This design was run with modified .lib files in place of the original ASAP7 PDK's. Gate delays, capacitances and power were changed (see the excerpt below), so these are not the results of the original ASAP7. The PDK's .lef, .gds and wire RC files are unchanged.

### src/rtl/alu_pkg.sv
// Shared definitions for the bit-serial ALU path: FSM states, op encoding
// and the bit-counter sizing helper.
package alu_pkg;

    typedef enum logic [1:0] {
        S_IDLE = 2'd0,
        S_RUN  = 2'd1,
        S_DONE = 2'd2
    } state_t;

    localparam logic OP_ADD = 1'b0;
    localparam logic OP_SUB = 1'b1;

    // Counter only has to reach WIDTH-1, so clog2(WIDTH) bits suffice.
    function automatic int cnt_w(input int width);
        return $clog2(width);
    endfunction

endpackage

### src/rtl/serial_alu_seq_fa.sv
// Existing 1-bit full-adder cell, time-shared by the serial sequencer.
module FullAdder (
    output logic s,
    output logic cout,
    input  logic a,
    input  logic b,
    input  logic cin
);

    assign s    = a ^ b ^ cin;
    assign cout = (a & b) | (cin & (a ^ b));

endmodule

### src/rtl/serial_alu_seq.sv
// Bit-serial add/subtract: one full-adder cell walks the operands LSB first,
// one bit per cycle, with a carry flip-flop between bits.
module serial_alu_seq
    import alu_pkg::*;
#(
    parameter int WIDTH = 8
) (
    input  logic             clk,
    input  logic             rst,
    input  logic             start,
    input  logic             op,
    input  logic [WIDTH-1:0] a,
    input  logic [WIDTH-1:0] b,
    output logic             ready,
    output logic             busy,
    output logic             done,
    output logic [WIDTH-1:0] result,
    output logic             cout,
    output logic             ovf
);

    localparam int CW = cnt_w(WIDTH);

    state_t           state_q, state_d;
    logic [WIDTH-1:0] a_q, a_d, b_q, b_d;
    logic [WIDTH-1:0] sr_q, sr_d;
    logic [WIDTH-1:0] result_q, result_d;
    logic [CW-1:0]    cnt_q, cnt_d;
    logic             carry_q, carry_d;
    logic             cout_q, cout_d;
    logic             ovf_q, ovf_d;
    logic             fa_s, fa_c;
    logic             last_bit;

    FullAdder u_fa (
        .s    (fa_s),
        .cout (fa_c),
        .a    (a_q[0]),
        .b    (b_q[0]),
        .cin  (carry_q)
    );

    assign last_bit = (cnt_q == CW'(WIDTH - 1));

    always_comb begin
        state_d  = state_q;
        a_d      = a_q;
        b_d      = b_q;
        sr_d     = sr_q;
        result_d = result_q;
        cnt_d    = cnt_q;
        carry_d  = carry_q;
        cout_d   = cout_q;
        ovf_d    = ovf_q;
        case (state_q)
            S_RUN: begin
                a_d     = a_q >> 1;
                b_d     = b_q >> 1;
                sr_d    = {fa_s, sr_q[WIDTH-1:1]};
                carry_d = fa_c;
                cnt_d   = cnt_q + CW'(1);
                // Visible outputs only move once the whole word is assembled.
                if (last_bit) begin
                    result_d = {fa_s, sr_q[WIDTH-1:1]};
                    cout_d   = fa_c;
                    ovf_d    = carry_q ^ fa_c;
                    state_d  = S_DONE;
                end
            end
            default: begin
                if (start) begin
                    a_d     = a;
                    b_d     = (op == OP_SUB) ? ~b : b;
                    carry_d = (op == OP_SUB);
                    cnt_d   = '0;
                    state_d = S_RUN;
                end else begin
                    state_d = S_IDLE;
                end
            end
        endcase
    end

    always_ff @(posedge clk) begin
        if (rst) begin
            state_q  <= S_IDLE;
            a_q      <= '0;
            b_q      <= '0;
            sr_q     <= '0;
            result_q <= '0;
            cnt_q    <= '0;
            carry_q  <= 1'b0;
            cout_q   <= 1'b0;
            ovf_q    <= 1'b0;
        end else begin
            state_q  <= state_d;
            a_q      <= a_d;
            b_q      <= b_d;
            sr_q     <= sr_d;
            result_q <= result_d;
            cnt_q    <= cnt_d;
            carry_q  <= carry_d;
            cout_q   <= cout_d;
            ovf_q    <= ovf_d;
        end
    end

    assign ready  = (state_q != S_RUN);
    assign busy   = (state_q == S_RUN);
    assign done   = (state_q == S_DONE);
    assign result = result_q;
    assign cout   = cout_q;
    assign ovf    = ovf_q;

endmodule
### config.mk
export PLATFORM = asap7
export DESIGN_NAME = serial_alu_seq
export DESIGN_NICKNAME = d
export VERILOG_FILES = /design/src/rtl/alu_pkg.sv /design/src/rtl/serial_alu_seq_fa.sv /design/src/rtl/serial_alu_seq.sv
export SDC_FILE = /design/constraint.sdc
export NUM_CORES = 1
export LEC_CHECK = 0
export BC_NLDM_LIB_FILES = /design/modified/asap7sc7p5t_AO_RVT_FF_nldm_211120.lib /design/modified/asap7sc7p5t_INVBUF_RVT_FF_nldm_220122.lib /design/modified/asap7sc7p5t_OA_RVT_FF_nldm_211120.lib /design/modified/asap7sc7p5t_SIMPLE_RVT_FF_nldm_211120.lib /design/modified/asap7sc7p5t_SEQ_RVT_FF_nldm_220123.lib
export BUFFER_PORTS_ARGS = -buffer_cell BUFx4_ASAP7_75t_R
export CORE_MARGIN = 1.5
export CORE_UTILIZATION = 40
export CORNER = BC
export CTS_CLUSTER_DIAMETER = 30
export DETAILED_ROUTE_END_ITERATION = 8
export GPL_ROUTABILITY_DRIVEN = 0
export PLACE_DENSITY = 0.67
export SYNTH_ARGS = -nofsm -noshare
export SYNTH_HDL_FRONTEND = slang
export SYNTH_SLANG_ARGS = --single-unit
### constraint.sdc
# times in ps, capacitances in fF
create_clock -name clk -period 250 [get_ports clk]
set_clock_uncertainty 10 [all_clocks]
set_input_delay 37.5 -clock clk [delete_from_list [all_inputs] [get_ports clk]]
set_output_delay 37.5 -clock clk [all_outputs]
set_load 10 [all_outputs]
### asap7_excerpts/config.mk
# Some lines of asap7/config.mk
# A value set with ?= is a default, which the design's own settings replace.
export DONT_USE_CELLS          = *x1p*_ASAP7* *xp*_ASAP7*
export DONT_USE_CELLS          += SDF* ICG*
export MIN_ROUTING_LAYER       ?= M2
export MIN_CLK_ROUTING_LAYER   ?= M4
export MAX_ROUTING_LAYER       ?= M7
### asap7_excerpts/tech.lef
# Some lines of asap7/lef/asap7_tech_1x_201209.lef
LAYER M1
  TYPE ROUTING ;
  DIRECTION VERTICAL ;
  PITCH 0.036 ;
  WIDTH 0.018 ;
END M1
LAYER M2
  TYPE ROUTING ;
  DIRECTION HORIZONTAL ;
  WIDTH 0.018 ;
  PITCH 0.045 0.036 ;
END M2
LAYER M3
  TYPE ROUTING ;
  DIRECTION VERTICAL ;
  PITCH 0.036 ;
  WIDTH 0.018 ;
END M3
LAYER M4
  TYPE ROUTING ;
  DIRECTION HORIZONTAL ;
  PITCH 0.048 ;
  WIDTH 0.024 ;
END M4
LAYER M5
  TYPE ROUTING ;
  DIRECTION VERTICAL ;
  PITCH 0.048 ;
  WIDTH 0.024 ;
END M5
LAYER M6
  TYPE ROUTING ;
  DIRECTION HORIZONTAL ;
  PITCH 0.064 ;
  WIDTH 0.032 ;
END M6
LAYER M7
  TYPE ROUTING ;
  DIRECTION VERTICAL ;
  PITCH 0.064 ;
  WIDTH 0.032 ;
  TYPE ROUTING ;
  DIRECTION VERTICAL ;
END M7
# Some lines of asap7/lef/asap7sc7p5t_28_R_1x_220121a.lef
SITE asap7sc7p5t
  CLASS CORE ;
  SIZE 0.054 BY 0.270 ;
END asap7sc7p5t
### asap7_excerpts/setRC.tcl
# Some lines of asap7/setRC.tcl
# Resistance in kohm and capacitance in fF, per um of wire. Final timing uses extracted values instead.
set_layer_rc -layer M2 -resistance 4.62311E-02 -capacitance 1.84542E-01
set_layer_rc -layer M3 -resistance 3.63251E-02 -capacitance 1.53955E-01
set_layer_rc -layer M4 -resistance 2.03083E-02 -capacitance 1.89434E-01
set_layer_rc -layer M5 -resistance 1.93005E-02 -capacitance 1.71593E-01
set_layer_rc -layer M6 -resistance 1.18619E-02 -capacitance 1.76146E-01
set_layer_rc -layer M7 -resistance 1.25311E-02 -capacitance 1.47030E-01
set_wire_rc -signal -resistance 3.23151E-02 -capacitance 1.73323E-01
set_wire_rc -clock -resistance 5.13971E-02 -capacitance 1.44549E-01
### asap7_excerpts/modified/cells.lib
/* modified .lib: these are not the original PDK's values */
/* An excerpt, not the whole library; the values are the modified ones that the flow read. It holds,
   for a selection of cell families, the type with the most instances after synthesis of run 1. It
   also covers part of the worst setup path after layout of run 1. Delay tables are given for some
   arcs of that path, cut to the rows and columns near its slews and loads. Where several tables fit
   an arc's edges, the slowest sets its delay; tables that set no delay on this path are left out.
   The other tables are samples, cut to their first index points. All files have the units and
   conditions of the first. Other cells, attributes and tables are omitted. */
/* /design/modified/asap7sc7p5t_AO_RVT_FF_nldm_211120.lib (modified) */
library (asap7sc7p5t_AO_RVT_FF_nldm_211120) {
  delay_model : table_lookup;
  capacitive_load_unit (1,ff);
  leakage_power_unit : "1pW";
  time_unit : "1ps";
  voltage_unit : "1V";
  nom_voltage : 0.77;
  lu_table_template (delay_template_7x7_x1) {
    variable_1 : input_net_transition;
    variable_2 : total_output_net_capacitance;
  }
  cell (AO221x1_ASAP7_75t_R) {
    area : 0.1458;
    leakage_power () {
      value : 56.6729;
    }
    pin (Y) {
      direction : output;
      function : "(A1 * A2) + (B1 * B2) + (C)";
      timing () {
        related_pin : "A1";
        timing_sense : positive_unate;
        timing_type : combinational;
        cell_rise (delay_template_7x7_x1) {
          index_1 ("5, 10");
          index_2 ("0.72, 1.44, 2.88");
          values ( \
            "12.932, 14.5916, 17.4435", \
            "13.8015, 15.4633, 18.3237" \
          );
        }
      }
    }
    pin (A1) {
      direction : input;
      capacitance : 0.492934;
      rise_capacitance : 0.485867;
      fall_capacitance : 0.492934;
    }
    pin (A2) {
      direction : input;
      capacitance : 0.460799;
      rise_capacitance : 0.458126;
      fall_capacitance : 0.460799;
    }
    pin (B1) {
      direction : input;
      capacitance : 0.536209;
      rise_capacitance : 0.536196;
      fall_capacitance : 0.536209;
    }
    pin (B2) {
      direction : input;
      capacitance : 0.505331;
      rise_capacitance : 0.505331;
      fall_capacitance : 0.50056;
    }
    pin (C) {
      direction : input;
      capacitance : 0.502347;
      rise_capacitance : 0.495087;
      fall_capacitance : 0.502347;
    }
  }
}
/* /design/modified/asap7sc7p5t_INVBUF_RVT_FF_nldm_220122.lib (modified) */
library (asap7sc7p5t_INVBUF_RVT_FF_nldm_211120) {
  lu_table_template (delay_template_7x7_x1) {
    variable_1 : input_net_transition;
    variable_2 : total_output_net_capacitance;
  }
  power_lut_template (power_template_7x7_x1) {
    variable_1 : input_transition_time;
    variable_2 : total_output_net_capacitance;
  }
  cell (BUFx2_ASAP7_75t_R) {
    area : 0.0729;
    leakage_power () {
      value : 77.411;
    }
    pin (Y) {
      direction : output;
      function : "A";
      timing () {
        related_pin : "A";
        timing_sense : positive_unate;
        timing_type : combinational;
        cell_rise (delay_template_7x7_x1) {
          index_1 ("5, 10");
          index_2 ("1.44, 2.88, 5.76");
          values ( \
            "7.57147, 8.93602, 11.3557", \
            "8.48125, 9.84232, 12.2634" \
          );
        }
      }
    }
    pin (A) {
      direction : input;
      capacitance : 0.392389;
      rise_capacitance : 0.392389;
      fall_capacitance : 0.39216;
    }
  }
  cell (INVx1_ASAP7_75t_R) {
    area : 0.04374;
    leakage_power () {
      value : 22.5052;
    }
    pin (Y) {
      direction : output;
      function : "!A";
      timing () {
        related_pin : "A";
        timing_sense : negative_unate;
        timing_type : combinational;
        cell_rise (delay_template_7x7_x1) {
          index_1 ("5, 10");
          index_2 ("0.72, 1.44, 2.88");
          values ( \
            "3.91253, 5.40021, 8.31334", \
            "5.02593, 6.66703, 9.56703" \
          );
        }
      }
      internal_power () {
        related_pin : "A";
        rise_power (power_template_7x7_x1) {
          index_1 ("5, 10");
          index_2 ("0.72, 1.44");
          values ( \
            "0.110841, 0.114156", \
            "0.106721, 0.108716" \
          );
        }
      }
    }
    pin (A) {
      direction : input;
      capacitance : 0.492276;
      rise_capacitance : 0.492248;
      fall_capacitance : 0.492276;
    }
  }
}
/* /design/modified/asap7sc7p5t_OA_RVT_FF_nldm_211120.lib (modified) */
library (asap7sc7p5t_OA_RVT_FF_nldm_211120) {
  lu_table_template (delay_template_7x7_x1) {
    variable_1 : input_net_transition;
    variable_2 : total_output_net_capacitance;
  }
  power_lut_template (power_template_7x7_x1) {
    variable_1 : input_transition_time;
    variable_2 : total_output_net_capacitance;
  }
  cell (OA211x2_ASAP7_75t_R) {
    area : 0.11664;
    leakage_power () {
      value : 116.462;
    }
    pin (Y) {
      direction : output;
      function : "(A1 * B * C) + (A2 * B * C)";
      internal_power () {
        related_pin : "C";
        when : "(!A1 * A2 * B)";
        rise_power (power_template_7x7_x1) {
          index_1 ("5, 10");
          index_2 ("1.44, 2.88");
          values ( \
            "0.183822, 0.188627", \
            "0.182117, 0.18676" \
          );
        }
      }
    }
    pin (A1) {
      direction : input;
      capacitance : 0.508696;
      rise_capacitance : 0.504441;
      fall_capacitance : 0.508696;
    }
    pin (A2) {
      direction : input;
      capacitance : 0.536194;
      rise_capacitance : 0.535863;
      fall_capacitance : 0.536194;
    }
    pin (B) {
      direction : input;
      capacitance : 0.410796;
      rise_capacitance : 0.410796;
      fall_capacitance : 0.404474;
    }
    pin (C) {
      direction : input;
      capacitance : 0.420425;
      rise_capacitance : 0.420425;
      fall_capacitance : 0.412793;
    }
  }
  cell (OAI22x1_ASAP7_75t_R) {
    area : 0.1458;
    pin (Y) {
      direction : output;
      function : "(!A1 * !A2) + (!B1 * !B2)";
      timing () {
        related_pin : "B2";
        timing_sense : negative_unate;
        timing_type : combinational;
        when : "(A1 * A2 * !B1)";
        cell_rise (delay_template_7x7_x1) {
          index_1 ("40, 80, 160, 320");
          index_2 ("0.72, 1.44");
          values ( \
            "16.8213, 19.5672", \
            "22.2922, 25.7542", \
            "30.3072, 34.6267", \
            "42.702, 48.441" \
          );
        }
      }
    }
    pin (A1) {
      direction : input;
      capacitance : 1.12578;
      rise_capacitance : 1.11041;
      fall_capacitance : 1.12578;
    }
    pin (A2) {
      direction : input;
      capacitance : 1.25508;
      rise_capacitance : 1.25508;
      fall_capacitance : 1.25418;
    }
    pin (B1) {
      direction : input;
      capacitance : 1.03813;
      rise_capacitance : 1.03683;
      fall_capacitance : 1.03813;
    }
    pin (B2) {
      direction : input;
      capacitance : 1.1743;
      rise_capacitance : 1.1743;
      fall_capacitance : 1.15884;
    }
  }
}
/* /design/modified/asap7sc7p5t_SIMPLE_RVT_FF_nldm_211120.lib (modified) */
library (asap7sc7p5t_SIMPLE_RVT_FF_nldm_250407) {
  lu_table_template (delay_template_7x7) {
    variable_1 : input_net_transition;
    variable_2 : total_output_net_capacitance;
  }
  cell (AND3x1_ASAP7_75t_R) {
    area : 0.08748;
    cell_leakage_power : 38.0446;
    leakage_power () {
      value : 38.0446;
    }
    pin (Y) {
      direction : output;
      function : "(A * B * C)";
      timing () {
        related_pin : "A";
        timing_sense : positive_unate;
        timing_type : combinational;
        cell_rise (delay_template_7x7) {
          index_1 ("5, 10");
          index_2 ("0.72, 1.44, 2.88");
          values ( \
            "9.13961, 10.625, 13.1615", \
            "9.86824, 11.3454, 13.8779" \
          );
        }
      }
    }
    pin (A) {
      direction : input;
      capacitance : 0.496525;
      rise_capacitance : 0.495841;
      fall_capacitance : 0.496525;
    }
    pin (B) {
      direction : input;
      capacitance : 0.46546;
      rise_capacitance : 0.46546;
      fall_capacitance : 0.45697;
    }
    pin (C) {
      direction : input;
      capacitance : 0.490517;
      rise_capacitance : 0.490517;
      fall_capacitance : 0.481443;
    }
  }
  cell (FAx1_ASAP7_75t_R) {
    area : 0.20412;
    cell_leakage_power : 123.615;
    leakage_power () {
      value : 123.615;
    }
    pin (CON) {
      direction : output;
      function : "(!A * !B) + (!A * !CI) + (!B * !CI)";
      timing () {
        related_pin : "A";
        timing_sense : negative_unate;
        timing_type : combinational;
        cell_rise (delay_template_7x7) {
          index_1 ("5, 10, 20");
          index_2 ("0.72, 1.44");
          values ( \
            "9.69181, 12.2999", \
            "10.6263, 13.2432", \
            "12.3357, 14.9524" \
          );
        }
      }
    }
    pin (SN) {
      direction : output;
      function : "(A * B * !CI) + (A * !B * CI) + (!A * B * CI) + (!A * !B * !CI)";
    }
    pin (A) {
      direction : input;
      capacitance : 1.59376;
      rise_capacitance : 1.59376;
      fall_capacitance : 1.59229;
    }
    pin (B) {
      direction : input;
      capacitance : 1.74874;
      rise_capacitance : 1.74619;
      fall_capacitance : 1.74874;
    }
    pin (CI) {
      direction : input;
      capacitance : 1.28801;
      rise_capacitance : 1.28625;
      fall_capacitance : 1.28801;
    }
  }
  cell (NAND2x1_ASAP7_75t_R) {
    area : 0.08748;
    cell_leakage_power : 57.688;
    leakage_power () {
      value : 57.688;
    }
    pin (Y) {
      direction : output;
      function : "(!A) + (!B)";
      timing () {
        related_pin : "A";
        timing_sense : negative_unate;
        timing_type : combinational;
        cell_rise (delay_template_7x7) {
          index_1 ("5, 10");
          index_2 ("0.72, 1.44, 2.88");
          values ( \
            "4.80806, 6.04946, 8.46257", \
            "5.82427, 7.07308, 9.50262" \
          );
        }
      }
    }
    pin (A) {
      direction : input;
      capacitance : 0.863184;
      rise_capacitance : 0.863184;
      fall_capacitance : 0.836248;
    }
    pin (B) {
      direction : input;
      capacitance : 0.86444;
      rise_capacitance : 0.863152;
      fall_capacitance : 0.86444;
    }
  }
  cell (NOR2x1_ASAP7_75t_R) {
    area : 0.08748;
    cell_leakage_power : 34.4047;
    leakage_power () {
      value : 34.4047;
    }
    pin (Y) {
      direction : output;
      function : "(!A * !B)";
      timing () {
        related_pin : "A";
        timing_sense : negative_unate;
        timing_type : combinational;
        cell_rise (delay_template_7x7) {
          index_1 ("5, 10, 20");
          index_2 ("0.72, 1.44, 2.88");
          values ( \
            "7.20765, 9.21438, 13.1393", \
            "8.5023, 10.5731, 14.5176", \
            "10.1702, 12.6392, 17.0222" \
          );
        }
      }
    }
    pin (A) {
      direction : input;
      capacitance : 0.947813;
      rise_capacitance : 0.915893;
      fall_capacitance : 0.947813;
    }
    pin (B) {
      direction : input;
      capacitance : 0.960645;
      rise_capacitance : 0.960645;
      fall_capacitance : 0.95894;
    }
  }
  cell (OR3x1_ASAP7_75t_R) {
    area : 0.08748;
    pin (Y) {
      direction : output;
      function : "(A) + (B) + (C)";
      timing () {
        related_pin : "A";
        timing_sense : positive_unate;
        timing_type : combinational;
        cell_fall (delay_template_7x7) {
          index_1 ("10, 20, 40, 80");
          index_2 ("0.72, 1.44");
          values ( \
            "19.0383, 21.5675", \
            "21.8582, 24.3854", \
            "26.2679, 28.8808", \
            "32.8243, 35.4901" \
          );
        }
      }
    }
    pin (A) {
      direction : input;
      capacitance : 0.562178;
      rise_capacitance : 0.562178;
      fall_capacitance : 0.561122;
    }
    pin (B) {
      direction : input;
      capacitance : 0.527341;
      rise_capacitance : 0.517256;
      fall_capacitance : 0.527341;
    }
    pin (C) {
      direction : input;
      capacitance : 0.55579;
      rise_capacitance : 0.54452;
      fall_capacitance : 0.55579;
    }
  }
  cell (OR4x1_ASAP7_75t_R) {
    area : 0.10206;
    cell_leakage_power : 51.2176;
    leakage_power () {
      value : 51.2176;
    }
    pin (Y) {
      direction : output;
      function : "(A) + (B) + (C) + (D)";
      timing () {
        related_pin : "D";
        timing_sense : positive_unate;
        timing_type : combinational;
        cell_fall (delay_template_7x7) {
          index_1 ("10, 20");
          index_2 ("5.76, 11.52, 23.04, 46.08");
          values ( \
            "41.3552, 55.3313, 81.9944, 134.764", \
            "42.8397, 56.8314, 83.5066, 136.277" \
          );
        }
      }
    }
    pin (A) {
      direction : input;
      capacitance : 0.56496;
      rise_capacitance : 0.56496;
      fall_capacitance : 0.563627;
    }
    pin (B) {
      direction : input;
      capacitance : 0.527735;
      rise_capacitance : 0.517844;
      fall_capacitance : 0.527735;
    }
    pin (C) {
      direction : input;
      capacitance : 0.526607;
      rise_capacitance : 0.515713;
      fall_capacitance : 0.526607;
    }
    pin (D) {
      direction : input;
      capacitance : 0.542181;
      rise_capacitance : 0.530336;
      fall_capacitance : 0.542181;
    }
  }
  cell (XOR2x2_ASAP7_75t_R) {
    area : 0.16038;
    cell_leakage_power : 168.76;
    leakage_power () {
      value : 168.76;
    }
    pin (Y) {
      direction : output;
      function : "(A * !B) + (!A * B)";
      timing () {
        related_pin : "A";
        timing_sense : non_unate;
        timing_type : combinational;
        cell_rise (delay_template_7x7) {
          index_1 ("5, 10, 20");
          index_2 ("1.44, 2.88");
          values ( \
            "18.0726, 20.0952", \
            "19.2206, 21.2465", \
            "21.2171, 23.2447" \
          );
        }
      }
    }
    pin (A) {
      direction : input;
      capacitance : 0.846452;
      rise_capacitance : 0.780911;
      fall_capacitance : 0.846452;
    }
    pin (B) {
      direction : input;
      capacitance : 0.919479;
      rise_capacitance : 0.919479;
      fall_capacitance : 0.91392;
    }
  }
}
/* /design/modified/asap7sc7p5t_SEQ_RVT_FF_nldm_220123.lib (modified) */
library (asap7sc7p5t_SEQ_RVT_FF_nldm_220123) {
  lu_table_template (delay_template_7x7) {
    variable_1 : input_net_transition;
    variable_2 : total_output_net_capacitance;
  }
  power_lut_template (passive_power_template_7x1) {
    variable_1 : input_transition_time;
  }
  cell (DFFHQNx1_ASAP7_75t_R) {
    area : 0.2916;
    leakage_power () {
      value : 103.982;
    }
    pin (QN) {
      direction : output;
      function : "IQN";
      timing () {
        related_pin : "CLK";
        timing_sense : non_unate;
        timing_type : rising_edge;
        cell_fall (delay_template_7x7) {
          index_1 ("5, 10, 20");
          index_2 ("1.44, 2.88, 5.76");
          values ( \
            "27.9154, 32.4211, 39.3319", \
            "29.1073, 33.6141, 40.5241", \
            "31.2258, 35.7278, 42.6401" \
          );
        }
      }
    }
    pin (CLK) {
      direction : input;
      capacitance : 0.433268;
      rise_capacitance : 0.429483;
      fall_capacitance : 0.433268;
      internal_power () {
        when : "(!D * !QN)";
        fall_power (passive_power_template_7x1) {
          index_1 ("5, 10, 20");
          values ( \
            "0.459861, 0.456149, 0.452845" \
          );
        }
      }
    }
    pin (D) {
      direction : input;
      capacitance : 0.51572;
      rise_capacitance : 0.51572;
      fall_capacitance : 0.513982;
    }
    ff (IQN,IQNN) {
      clocked_on : "CLK";
      next_state : "!D";
    }
  }
}
The following results are with the modified .lib, not the original.
# --- Word level (Yosys, flattened, before mapping) ---
# Index checks and enable logic that the tools add are counted.
totals:
  register_bits: 40
  out_inout_bits: 13
classes:
  addsub: 1
  n_eq_ne: 5
  muxes: 12
  bitwise_logic: 7
  n_reduce_logical: 3
ops:
  columns: ["op", "n"]
  rows:
  - ["$mux W7", 4]
  - ["$mux W8", 1]
  - ["$not A8 Y8", 1]
  - ["$mux W3", 2]
  - ["$mux W2", 2]
  - ["$ne A2 B1 Y1 const B", 2]
  - ["$add A3 B1 Y3 const B", 1]
  - ["$eq A3 B3 Y1 const B", 1]
  - ["$mux W1", 3]
  - ["$xor A1 B1 Y1", 3]
  - ["$and A1 B1 Y1", 2]
  - ["$eq A2 B1 Y1 const B", 1]
  - ["$eq A2 B2 Y1 const B", 1]
  - ["$reduce_and A2 Y1", 1]
  - ["$reduce_bool A2 Y1", 1]
  - ["$reduce_or A2 Y1", 1]
  - ["$or A1 B1 Y1", 1]

# --- Logic depth before layout (Yosys ltp) ---
# Gate-level depths: netlist of run 1.
depth:
  ltp_word: 4
  depth_mapped: 5
  depth_no_buf: 4

# --- Cells and area by module ---
# Synthesis of run 1 repeated with hierarchy kept, for this count alone.
hier_totals:
  hier_cells: 210
  area_unflattened_um2: 27.454
modules_own_cells:
  columns: ["module", "n_inst", "cells_per_inst", "area_per_inst_um2", "seq_area_each_um2"]
  rows:
  - ["serial_alu_seq", 1, 207, 27.075, 11.372]
  - ["FullAdder", 1, 3, 0.379, 0.000]

# --- Worst setup path before layout of run 1 ---
# OpenSTA, ideal clock, no wires.
synth_timing:
  path_type: "reg2out"
  start: "register state_q[0]"
  end: "output busy"
  arrival_time_ps: 93.2
  required_ps: 202.5
  setup_slack_ps: 109.3
  path_stages_with_launch: 5
  n_path_buf: 1
  path_cell_list: "DFFHQNx1 -> INVx1 -> NAND2x1 -> BUFx2 -> INVx1"
synth_via:
  elab_chain_cells: 1
synth_lines:
  columns: ["element", "line", "text"]
  rows:
  - ["start, declared", "serial_alu_seq.sv:24", "state_t state_q, state_d;"]
  - ["start signal, assigned", "serial_alu_seq.sv:96", "state_q <= state_d;"]
  - ["$eq A2 B1 Y1", "serial_alu_seq.sv:109", "assign busy = (state_q == S_RUN);"]
  - ["end, declared", "serial_alu_seq.sv:15", "output logic busy,"]
# Every way passes these cells.

# --- Final worst setup path of run 1 ---
layout_timing:
  start: "register cnt_q[0]"
  end: "register ovf_q, in the netlist ovf"
layout_via:
  elab_chain_cells: 2
layout_lines:
  columns: ["element", "line", "text"]
  rows:
  - ["start, declared", "serial_alu_seq.sv:28", "logic [CW-1:0] cnt_q, cnt_d;"]
  - ["start signal, assigned", "serial_alu_seq.sv:101", "cnt_q <= cnt_d;"]
  - ["$eq A3 B3 Y1", "serial_alu_seq.sv:43", "assign last_bit = (cnt_q == CW'(WIDTH - 1));"]
  - ["$reduce_and A2 Y1 (no line)", null, null]
  - ["end signal, assigned", "serial_alu_seq.sv:104", "ovf_q <= ovf_d;"]
  - ["end, declared", "serial_alu_seq.sv:31", "logic ovf_q, ovf_d;"]
# Every way passes these cells.
# A chain may end at the register's enable or synchronous reset.

# --- The excerpt's cells in the synthesized netlist of run 1 ---
synth_cells_by_type:
  columns: ["cell", "n", "area_um2"]
  rows:
  - ["DFFHQNx1", 39, 11.372]
  - ["INVx1", 37, 1.618]
  - ["OA211x2", 25, 2.916]
  - ["BUFx2", 19, 1.385]
  - ["AND3x1", 17, 1.487]
  - ["OAI22x1", 10, 1.458]
  - ["NOR2x1", 9, 0.787]
  - ["XOR2x2", 8, 1.283]
  - ["AO221x1", 8, 1.166]
  - ["FAx1", 1, 0.204]
  - ["OR4x1", 1, 0.102]
  - ["NAND2x1", 1, 0.087]
  - ["OR3x1", 1, 0.087]
  - ["other types (13)", 32, 4.943]
  - ["all cells", 208, 28.898]

# --- Cell delays on the worst setup path of the routed design of run 1 ---
# Loads are pin plus wire capacitance. Wire resistance can move a delay away from a plain table lookup.
layout_path_start:
  path_type: "reg2reg"
  launch_clock_arrival_ps: 20.2
layout_path_arcs:
  columns: ["cell", "pins", "edges", "wire_delay_in_ps", "input_transition_ps", "output_load_fF", "arc_delay_ps"]
  rows:
  - ["DFFHQNx1", "CLK to QN", "rise to fall", 0.0, 13.8, 5.13, 39.6]
  - ["OR3x1", "A to Y", "fall to fall", 0.2, 28.9, 1.32, 25.9]
  - ["OR4x1", "D to Y", "fall to fall", 0.1, 11.9, 15.26, 63.0]
  - ["OAI22x1", "B2 to Y", "fall to rise", 1.6, 84.9, 0.58, 22.1]
layout_path_end:
  arrival_time_ps: 172.8
  required_ps: 250.4
  setup_slack_ps: 77.6

The following results are with the modified .lib, not the original.
==> results of run 1 <==
[placed cells by master (no fill, tap or decap), drive strengths merged]
cell,Yosys,final
AO221,8,8
OA31,8,8
NOR2,9,9
FA,1,1
XOR2,8,8
NOR3,1,1
AO31,1,1
OA21,2,2
OR4,1,1
NAND2,1,1
AOI21,1,1
OAI22,10,10
DFFHQN,39,39
AO21,2,2
OAI21,1,1
BUF,22,41
AOI211,7,7
XNOR2,1,1
OA211,25,25
AND3,17,17
OR3,1,1
AND2,2,2
INV,37,39
AND4,3,3
[state kept, by name, summed over array words and instances, names as in the netlist]
| signal | count |
|---|---|
| sr_q | 7 |
| ovf | 1 |
| b_q | 8 |
| cnt_q | 3 |
| state_q | 2 |
| cout | 1 |
| result | 8 |
| a_q | 8 |
| carry_q | 1 |
[worst max-delay path by stage]
| stage | startpoint | to | slack (ps) |
|---|---|---|---|
| 2_1_floorplan | state_q[0] | busy | 109 |
| 3_3_place_gp | cnt_q[0] | ovf | 85 |
| 3_5_place_dp | cnt_q[0] | ovf | 84 |
| 4_1_cts | cnt_q[0] | ovf | 79 |
| 5_1_grt | cnt_q[0] | ovf | 75 |
| 6_report | cnt_q[0] | ovf | 78 |
[critical path, delay by kind of cell, from the launching register on]
| kind | cells | cell delay (ps) |
|---|---|---|
| AOI/OAI and AO/OA | 1 | 22 |
| and+or+nand+nor | 2 | 89 |
| DFF | 1 | 40 |
[per-layer routing]
layer	share of wire (%)	GRT usage, %
M6	0	0
M2	41	10.1
M5	4.9	1.90
M4	7.0	1.37
M3	47	8.19
M7	0	0
[logic make-up (layout without fill, tap and decap cells)]
kind of cell / after synthesis / in the layout / share of synthesized area, %
simple gates: 35 / 35 / 11.0
buf+inv: 59 / 80 / 11.5
xor+xnor: 9 / 9 / 4.99
flops: 39 / 39 / 39.4
compound gates: 65 / 65 / 32.4
fa+ha+maj: 1 / 1 / 0.706
[power breakdown]
group | internal (W) | leakage (nW) | switching [W] | total (W)
Sequential | 0.000158 | 4.38 | 0.00000997 | 0.000168
Clock | 0.0000354 | 0.351 | 0.0000690 | 0.000104
Combinational | 0.0000385 | 11.0 | 0.0000344 | 0.0000729
Total | 0.000232 | 15.7 | 0.000113 | 0.000345
[through the flow]
stage               setup slack [ps]  instances
finish                          77.6        291
global route                    75.4        291
detailed placement              83.6        283
CTS                             78.6        291
global placement                85.3        283
floorplan                        109        208
[cell type report]
cell class / count / share of cell area (%)
clock inverters: 2 / 0.527
well taps: 62 / 5.45
repair buffers: 35 / 10.6
clock buffers: 6 / 1.41
inverters: 37 / 4.88
flip-flops and latches: 39 / 34.3
multi-input cells: 110 / 42.8
==> reports/qor.csv, run 1 <==
stage;metric;value;unit
run_status;status;finished clean;
timing;Slew HR;69.6;%
synth;Net Count, Synth;229;
finish;final net count;249;
synth;top-count cell post-synth;DFFHQNx1;
route;M3 routed WL;221;um
clock_network;clk sinks;39;
synth;Synth Cell Area;28.9;sq um
clock_network;CTS tree;done;
finish;Layout area overhead;14.8;%
global_route;remaining global-route overflow;0;
synth;FFs w/ async S/R, synth;0;%
synth;syn avg cell area;0.139;sq um
route;drc violations;0;
pwr;Power, Total;0.000345;W
worst_setup_path;R2R cell count;3;
synth;Seq/Total Area, Yosys;39.4;%
finish;area of the multi-input gates;14.2;sq um
clock_network;cts bufs inserted;5;
finish;Final Core Density;46.7;%
worst_setup_path;type of the worst setup path;flip-flop to flip-flop;
timing;FMAX;5.80;GHz
worst_setup_path;Worst setup EP type;flip-flop;
placed_design;port buffer count;32;
placed_design;placed cell areas;32.5;sq um
route;M4 routed WL;33;um
clock_network;Clock H-tree levels;2;
hold_path;startpoint of the worst hold path;rst;
timing;fin crit period;172;ps
worst_setup_path;r2r endpoint;ovf;
timing;Tcrit/Tclk final;69.0;%
finish;share of cells above drive strength 1;39.3;%
finish;# diodes;0;
clock_network;postcts setup bufs;0;
synth;Post-synth top cells;DFFHQNx1 (39), INVx1 (37), OA211x2 (25);
route;vias;1868;
synth;top-area cell type share of the netlist area;39.4;%
worst_setup_path;worst r2r src;cnt_q[0];
floorplanning;die width;11.5;um
timing;endpoints failing setup;0;
worst_setup_path;Register-to-Register Setup Slack;78;ps
route;DRT iter0 DRCs;35;
floorplanning;initial core utilization;40.7;%
clock_network;clock root buffer;BUFx2;
timing;RSZ-0062 raised after global routing;false;
floorplanning;Die ar.;132;sq um
synth;Syn. warnings;1;
timing;Max Transition Viols Final;0;
route;final wirelength;474;um
worst_setup_path;CP arrival;173;ps
pwr;Leak;15.7;nW
timing;worst-margin pin slew;97.2;ps
worst_setup_path;CP Cell Sequence;OR3x1 -> OR4x1 -> OAI22x1;
route;wire length on M2;196;um
route;WL/cell;1.63;um
floorplanning;Rows;31;
synth;top post-synthesis cells by area;DFFHQNx1 (39%), OA211x2 (10%), OA31x2 (6.1%), INVx1 (5.6%), AND3x1 (5.1%);
pwr;power per cell area;10400;nW/um^2
timing;hold_ws;13.3;ps
floorplanning;I/O pin cnt;33;
worst_setup_path;Startpoint Class;flip-flop;
clock_network;# hold bufs at CTS;0;
synth;post-synthesis register bit count;39;
synth;cell taking the most area after synthesis;DFFHQNx1;
worst_setup_path;CP Max Fanout;11;
worst_setup_path;required time of the worst setup path;250;ps
synth;Synth cell types;26;
finish;final instance area;33.2;sq um
worst_setup_path;Slowest-stage cell, CP;OR4x1;
placed_design;HPWL Detailed;326;um
clock_network;later-pin clock latency in the skew report;21;ps
flow_run;max_cap viols;0;
finish;fill count;360;
synth;Mapped Cells;208;
clock_network;Clock Path Buffers;2;
worst_setup_path;Max stage delay on crit path;63;ps
floorplanning;Die Y;11.5;um
pwr;VDD IR max;0.00314;V
synth;top_reg_cell synth;DFFHQNx1;
finish;flip-flop and latch area;11.4;sq um
route;Final ANT Viol Nets;0;
route;drt via density;6.42;
floorplanning;Core ar.;71.0;sq um
timing;Fin. Hold Viols;0;
hold_path;Hold Crit Depth;2;
global_route;first-pass GRT wire length;784;um
global_route;largest net degree at the start of global routing;29;
hold_path;Hold Path Sink;sr_q[2];
timing;Fin Setup TNS;0;ps
clock_network;Clock transition at path regs;15;ps
global_route;vias in the first global route;1740;
hold_path;Hold Path Class;primary input to flip-flop;
global_route;Total GRT Usage;4.40;%
clock_network;total of cells resized after clock tree synthesis;0;
route;First-pass DRT Iterations;3;
No activity file was read; power rests on OpenSTA's default activity.
==> run 2, diff against run 1 <==
- clock period: 250 -> 176 ps (I/O delays scaled with it)
The following results are with the modified .lib, not the original.
==> run 2 against run 1 <==
  * Sequential power grew 40%
  * Non-clock buffer count grew 2
  * Count of clock-buffer cells in the layout increased by 1
  * Critical path depth unchanged
  * Final cell count up 0.69%
  * First-iteration DRC count stayed put
  * Clock power increased by 45%
  * Sequential share of layout area fell by 0.18 points
  * Via count up 2.0%
  * Flip-flop and latch count stayed put
  * Combinational power increased by 45%
  * Die area did not move
  * Highest routed layer unchanged
==> reports/qor.csv, run 2 (synthesized netlist as in run 1, its figures left out) <==
stage;metric;value;unit;change
clock_network;Clock transition at path regs;14;ps;was 15 ps
global_route;first-pass GRT wire length;804;um;was 784 um
timing;fin crit period;144;ps;
clock_network;later-pin clock latency in the skew report;21;ps;about the same
finish;area of the multi-input gates;14.2;sq um;unchanged
route;DRT iter0 DRCs;35;;unchanged
clock_network;total of cells resized after clock tree synthesis;0;;unchanged
worst_setup_path;required time of the worst setup path;140;ps;was 250 ps
placed_design;HPWL Detailed;327;um;was 326 um
route;WL/cell;1.66;um;was 1.63 um
finish;Final Non-Filler Cells;293;;was 291
finish;final net count;251;;was 249
timing;FMAX;6.95;GHz;
run_status;status;finished clean;;unchanged
route;drc violations;0;;unchanged
pwr;Leak;15.9;nW;was 15.7 nW
floorplanning;I/O pin cnt;33;;unchanged
worst_setup_path;Startpoint Class;flip-flop;;unchanged
finish;most common cell after layout, fill and taps aside;DFFHQNx1;;unchanged
finish;Layout area overhead;15.4;%;was 14.8%
timing;worst-margin pin slew;63.7;ps;was 97.2 ps
timing;Fin. Hold Viols;0;;unchanged
route;final wirelength;486;um;was 474 um
route;wire length on M2;190;um;was 196 um
clock_network;cts bufs inserted;5;;unchanged
global_route;vias in the first global route;1782;;was 1740
global_route;Total GRT Usage;4.48;%;was 4.40%
pwr;Gate power share;21.5;%;was 21.1%
placed_design;Placed Instances;285;;was 283
finish;commonest cells after routing, fill and taps aside;DFFHQNx1 (39), INVx1 (37), BUFx4 (34), OA211x2 (25), AND3x1 (17);;was DFFHQNx1 (39), INVx1 (37), BUFx4 (33), OA211x2 (25), AND3x1 (17)
worst_setup_path;CP arrival;107;ps;was 173 ps
route;First-pass DRT Iterations;3;;unchanged
clock_network;Clock Path Buffers;2;;unchanged
pwr;Int Pwr;0.000338;W;was 0.000232 W
pwr;power per cell area;14800;nW/um^2;was 10400 nW/um^2
timing;RSZ-0062 raised after global routing;false;;unchanged
clock_network;CTS tree;done;;unchanged
floorplanning;Core ar.;71.0;sq um;unchanged
floorplanning;Rows;31;;unchanged
pwr;VDD IR max;0.00318;V;was 0.00314 V
clock_network;# hold bufs at CTS;0;;unchanged
route;drt via density;6.51;;was 6.42
hold_path;Hold Path Class;primary input to flip-flop;;unchanged
pwr;Seq pwr share;47.8;%;was 48.7%
pwr;NetSw;0.000155;W;was 0.000113 W
finish;flip-flop and latch area;11.4;sq um;unchanged
route;vias;1906;;was 1868
timing;Fin Setup TNS;0;ps;unchanged
pwr;Clock power frac;30.6;%;was 30.2%
timing;Max Transition Viols Final;0;;unchanged
timing;Slew HR;80.1;%;was 69.6%
timing;endpoints failing setup;0;;unchanged
worst_setup_path;CP Max Fanout;19;;was 11
route;M3 routed WL;230;um;was 221 um
route;Final ANT Viol Nets;0;;unchanged
worst_setup_path;Worst setup EP type;output pin;;was flip-flop
finish;fill count;366;;was 360
global_route;remaining global-route overflow;0;;unchanged
finish;share of cells above drive strength 1;39.8;%;was 39.3%
floorplanning;Die ar.;132;sq um;unchanged
flow_run;max_cap viols;0;;unchanged
clock_network;postcts setup bufs;0;;unchanged
worst_setup_path;type of the worst setup path;flip-flop to output pin;;was flip-flop to flip-flop
timing;Tcrit/Tclk final;81.7;%;
route;M4 routed WL;43;um;was 33 um
floorplanning;die width;11.5;um;unchanged
clock_network;Clock H-tree levels;2;;unchanged
floorplanning;initial core utilization;40.7;%;unchanged
pwr;Net Sw Frac;31.5;%;was 32.8%
placed_design;port buffer count;32;;unchanged
clock_network;clk sinks;39;;unchanged
floorplanning;Die Y;11.5;um;unchanged
clock_network;clock root buffer;BUFx2;;unchanged
global_route;largest net degree at the start of global routing;29;;unchanged
finish;# diodes;0;;unchanged
==> run 2: per-stage QoR <==
step | setup slack (ps) | total power, W | hold WS, ps | cell area (sq um) | util, %
2_1_floorplan | 46.4 | 0.000330 | 16.4 | 28.9 | -
3_3_place_gp | 42.9 | 0.000349 | 17.4 | 32.7 | 46.1
3_5_place_dp | 42.1 | 0.000349 | 17.5 | 32.7 | 46.1
4_1_cts | 32.6 | 0.000497 | 2.21 | 33.3 | 47.0
5_1_grt | 28.1 | 0.000510 | 1.35 | 33.3 | 47.0
6_report | 32.2 | 0.000494 | 2.58 | 33.3 | 47.0
==> run 2: power groups by stage <==
| stage | sequential [W] | clock [W] | combinational (W) |
|---|---|---|---|
| final | 0.000236 | 0.000151 | 0.000106 |
| after global routing | 0.000237 | 0.000161 | 0.000112 |
| after CTS | 0.000236 | 0.000154 | 0.000107 |
| after detailed placement | 0.000242 | 0 | 0.000107 |
| after global placement | 0.000242 | 0 | 0.000106 |
| after floorplan | 0.000240 | 0 | 0.0000900 |
==> run 2: worst max-delay path, cell delays in order (launching register included) <==
cell	delay [ps]
DFFHQNx1	28
INVx1	28
AND2x2	13
BUFx4	13
==> run 2: final timing paths <==
kind	start	to	slack, ps	cells past startpoint
setup / recovery	state_q[1]	done	32	3
hold / removal	rst	sr_q[2]	3	2
setup reg to reg	cnt_q[0]	result[4]	40	4
hold reg to reg	cout	cout	18	1
==> run 2: area by class of cell <==
cell class | count | share of cell area [%]
multi-input combinational | 110 | 42.6
sequential | 39 | 34.1
timing repair buffer | 37 | 11.1
tap | 62 | 5.42
inverter | 37 | 4.85
clock buffer | 7 | 1.71
clock inverter | 1 | 0.219
==> run 2: layer usage <==
metal  share of wire, %  track usage [%]
M7                    0                0
M6                    0                0
M5                  4.5             1.90
M4                  8.8             1.66
M3                   47             8.33
M2                   39             10.1
==> run 3, diff against run 2 <==
- ABC_AREA: not set -> 1
- clock period: 176 -> 140 ps (I/O delays scaled with it)
The following results are with the modified .lib, not the original.
==> run 3 against run 2 <==
  * Core utilization up 1.1 points
  * Wire length up 3.9%
  * Critical endpoint is now ready
  * Area after synthesis up 12%
  * Sequential share of layout area down 3.4 points
  * Critical path type unchanged
  * Sequential power up 23%
==> reports/qor.csv, run 3 <==
stage;metric;value;unit;change
synth;Seq/Total Area, Yosys;35.3;%;was 39.4%
pwr;Leak;18.0;nW;was 15.9 nW
pwr;Seq pwr share;43.8;%;was 47.8%
timing;Fin. Hold Viols;0;;unchanged
run_status;status;finished clean;;unchanged
synth;Synth cell types;22;;was 26
route;M3 routed WL;231;um;was 230 um
floorplanning;initial core utilization;41.9;%;was 40.7%
timing;fin crit period;131;ps;
clock_network;cts bufs inserted;5;;unchanged
finish;share of cells above drive strength 1;23.8;%;was 39.8%
worst_setup_path;Max stage delay on crit path;32;ps;was 28 ps
floorplanning;die width;12.0;um;was 11.5 um
timing;Tcrit/Tclk final;93.9;%;
floorplanning;Core ar.;77.0;sq um;was 71.0 sq um
global_route;first-pass GRT wire length;882;um;was 804 um
pwr;Net Sw Frac;33.3;%;was 31.5%
pwr;Clock power frac;32.6;%;was 30.6%
synth;syn avg cell area;0.127;sq um;was 0.139 sq um
synth;top-count cell post-synth;NAND2x1;;was DFFHQNx1
timing;Slew HR;85.6;%;was 80.1%
route;final wirelength;505;um;was 486 um
worst_setup_path;CP Max Fanout;18;;was 19
route;drc violations;0;;unchanged
worst_setup_path;CP Cell Sequence;INVx4 -> NAND2x2 -> BUFx4;;was INVx1 -> AND2x2 -> BUFx4
worst_setup_path;Worst setup EP type;output pin;;unchanged
route;M4 routed WL;30;um;was 43 um
worst_setup_path;type of the worst setup path;flip-flop to output pin;;unchanged
floorplanning;Die ar.;143;sq um;was 132 sq um
clock_network;later-pin clock latency in the skew report;21;ps;about the same
pwr;power per cell area;18000;nW/um^2;was 14800 nW/um^2
pwr;Gate power share;23.6;%;was 21.5%
pwr;VDD IR max;0.00406;V;was 0.00318 V
synth;top-area cell type share of the netlist area;35.3;%;was 39.4%
worst_setup_path;Startpoint Class;flip-flop;;unchanged
hold_path;Hold Crit Depth;2;;unchanged
finish;most common cell after layout, fill and taps aside;NAND2x1;;was DFFHQNx1
timing;Fin Setup TNS;0;ps;unchanged
worst_setup_path;CP arrival;100;ps;was 107 ps
worst_setup_path;Slowest-stage cell, CP;DFFHQNx1;;was INVx1
global_route;remaining global-route overflow;0;;unchanged
pwr;Power, Total;0.000665;W;was 0.000494 W
route;wire length on M2;220;um;was 190 um
clock_network;total of cells resized after clock tree synthesis;0;;unchanged
timing;RSZ-0062 raised after global routing;false;;unchanged
finish;commonest cells after routing, fill and taps aside;NAND2x1 (51), AOI21x1 (43), INVx1 (41), DFFHQNx1 (39), BUFx4 (33);;was DFFHQNx1 (39), INVx1 (37), BUFx4 (34), OA211x2 (25), AND3x1 (17)
hold_path;Hold Path Class;primary input to flip-flop;;unchanged
route;DRT iter0 DRCs;20;;was 35
worst_setup_path;R2R cell count;6;;was 4
pwr;NetSw;0.000221;W;was 0.000155 W
clock_network;Clock H-tree levels;2;;unchanged
synth;Synth Cell Area;32.2;sq um;was 28.9 sq um
finish;# diodes;0;;unchanged
synth;top post-synthesis cells by area;DFFHQNx1 (35%), AOI21x1 (16%), NAND2x1 (14%), NAND3x1 (8.5%), INVx1 (5.6%);;was DFFHQNx1 (39%), OA211x2 (10%), OA31x2 (6.1%), INVx1 (5.6%), AND3x1 (5.1%)
clock_network;clock root buffer;BUFx2;;unchanged
synth;FFs w/ async S/R, synth;0;%;unchanged
synth;post-synthesis register bit count;39;;unchanged
global_route;vias in the first global route;1947;;was 1782
synth;Net Count, Synth;274;;was 229
route;WL/cell;1.44;um;was 1.66 um
finish;Layout area overhead;14.8;%;was 15.4%
synth;Post-synth top cells;NAND2x1 (51), AOI21x1 (43), INVx1 (41);;was DFFHQNx1 (39), INVx1 (37), OA211x2 (25)
timing;FMAX;7.61;GHz;
placed_design;HPWL Detailed;379;um;was 327 um
synth;top_reg_cell synth;DFFHQNx1;;unchanged
timing;endpoints failing setup;0;;unchanged
route;Final ANT Viol Nets;0;;unchanged
finish;fill count;419;;was 366
route;drt via density;5.53;;was 6.51
worst_setup_path;required time of the worst setup path;109;ps;was 140 ps
synth;cell taking the most area after synthesis;DFFHQNx1;;unchanged
floorplanning;Die Y;12.0;um;was 11.5 um
placed_design;port buffer count;32;;unchanged
synth;Syn. warnings;1;;unchanged
pwr;Int Pwr;0.000444;W;was 0.000338 W
timing;worst-margin pin slew;46.0;ps;was 63.7 ps
clock_network;clk sinks;39;;unchanged
clock_network;Clock transition at path regs;14;ps;about the same
floorplanning;Rows;32;;was 31
route;vias;1936;;was 1906
clock_network;Clock Path Buffers;2;;unchanged
clock_network;CTS tree;done;;unchanged
global_route;largest net degree at the start of global routing;26;;was 29
floorplanning;I/O pin cnt;33;;unchanged
route;First-pass DRT Iterations;2;;was 3
timing;Max Transition Viols Final;0;;unchanged
synth;Mapped Cells;253;;was 208
finish;final net count;306;;was 251
flow_run;max_cap viols;0;;unchanged
global_route;Total GRT Usage;4.56;%;was 4.48%
## run 3: changes by cell type after synthesis, sizes merged, moves of 6 or more
cell,change
NAND3,+17
AOI21,+42
AO21,+9
OA31,-8
OAI22,-10
AO221,-8
NOR2,-8
BUF,-6
INV,+6
NAND2,+51
AOI211,-7
OA211,-25
## run 3: path summary, 6_finish.rpt
kind / endpoint / slack [ps] / from
max: ready / 9 / state_q[0]
min: result[1] / 3 / rst
max reg2reg: a_q[5] / 26 / state_q[0]
min reg2reg: sr_q[2] / 17 / sr_q[3]
## run 3: kinds of logic after synthesis
| kind of cell | count (synthesis) | share of synthesized area, % |
|---|---|---|
| adder cells (fa/ha/maj) | 1 | 0.633 |
| buffers and inverters | 59 | 11.9 |
| flip-flops | 39 | 35.3 |
| AO/OA/AOI/OAI | 55 | 18.9 |
| XOR/XNOR | 9 | 4.48 |
| AND/OR/NAND/NOR | 90 | 28.8 |
## run 3: per-layer routing
metal | vias to the layer above | share of wire (%) | GRT usage [%]
M3 | 62 | 46 | 8.60
M6 | 0 | 0 | 0
M5 | 0 | 4.6 | 1.65
M2 | 999 | 44 | 10.3
M7 | - | 0 | 0
M1 | 846 | - | -
M4 | 29 | 5.9 | 1.74
## run 3: cell type report
| cell class | count | area, sq um | share of cell area (%) |
|---|---|---|---|
| Timing Repair Buffer | 41 | 4.02 | 10.9 |
| Tap cell | 64 | 1.87 | 5.04 |
| Sequential cell | 39 | 11.4 | 30.7 |
| Clock buffer | 8 | 0.758 | 2.05 |
| Multi-Input combinational cell | 155 | 17.0 | 46.0 |
| Inverter | 43 | 1.95 | 5.28 |
## run 3: stage by stage
step	setup WS [ps]	cell area (sq um)	hold WS [ps]	util (%)	cells
final	8.54	37.0	2.63	48.1	350
after global placement	22.8	36.1	16.8	46.9	340
after floorplan	25.0	32.2	11.4	-	253
after detailed placement	22.9	36.1	17.2	46.9	340
after CTS	9.22	37.0	3.09	48.1	350
after global routing	6.05	37.0	2.70	48.1	350
## run 3: power groups by stage
stage               registers, W  logic [W]  clock network [W]
global placement        0.000300   0.000157                  0
finish                  0.000291   0.000157           0.000217
global route            0.000292   0.000167           0.000229
floorplan               0.000299   0.000137                  0
CTS                     0.000292   0.000159           0.000220
detailed placement      0.000300   0.000157                  0
## run 3: worst max-delay path: cells and delay by family (launching register included)
family / cells / cell delay (ps)
and+or+nand+nor: 1 / 15
DFF: 1 / 32
buffers and inverters: 2 / 28
## run 3: repair_timing
item / CTS / global route
hold buffers: 2 / 0
setup endpoints to repair: 0 / 0
hold endpoints to repair: 2 / 0
setup buffers: 0 / 0
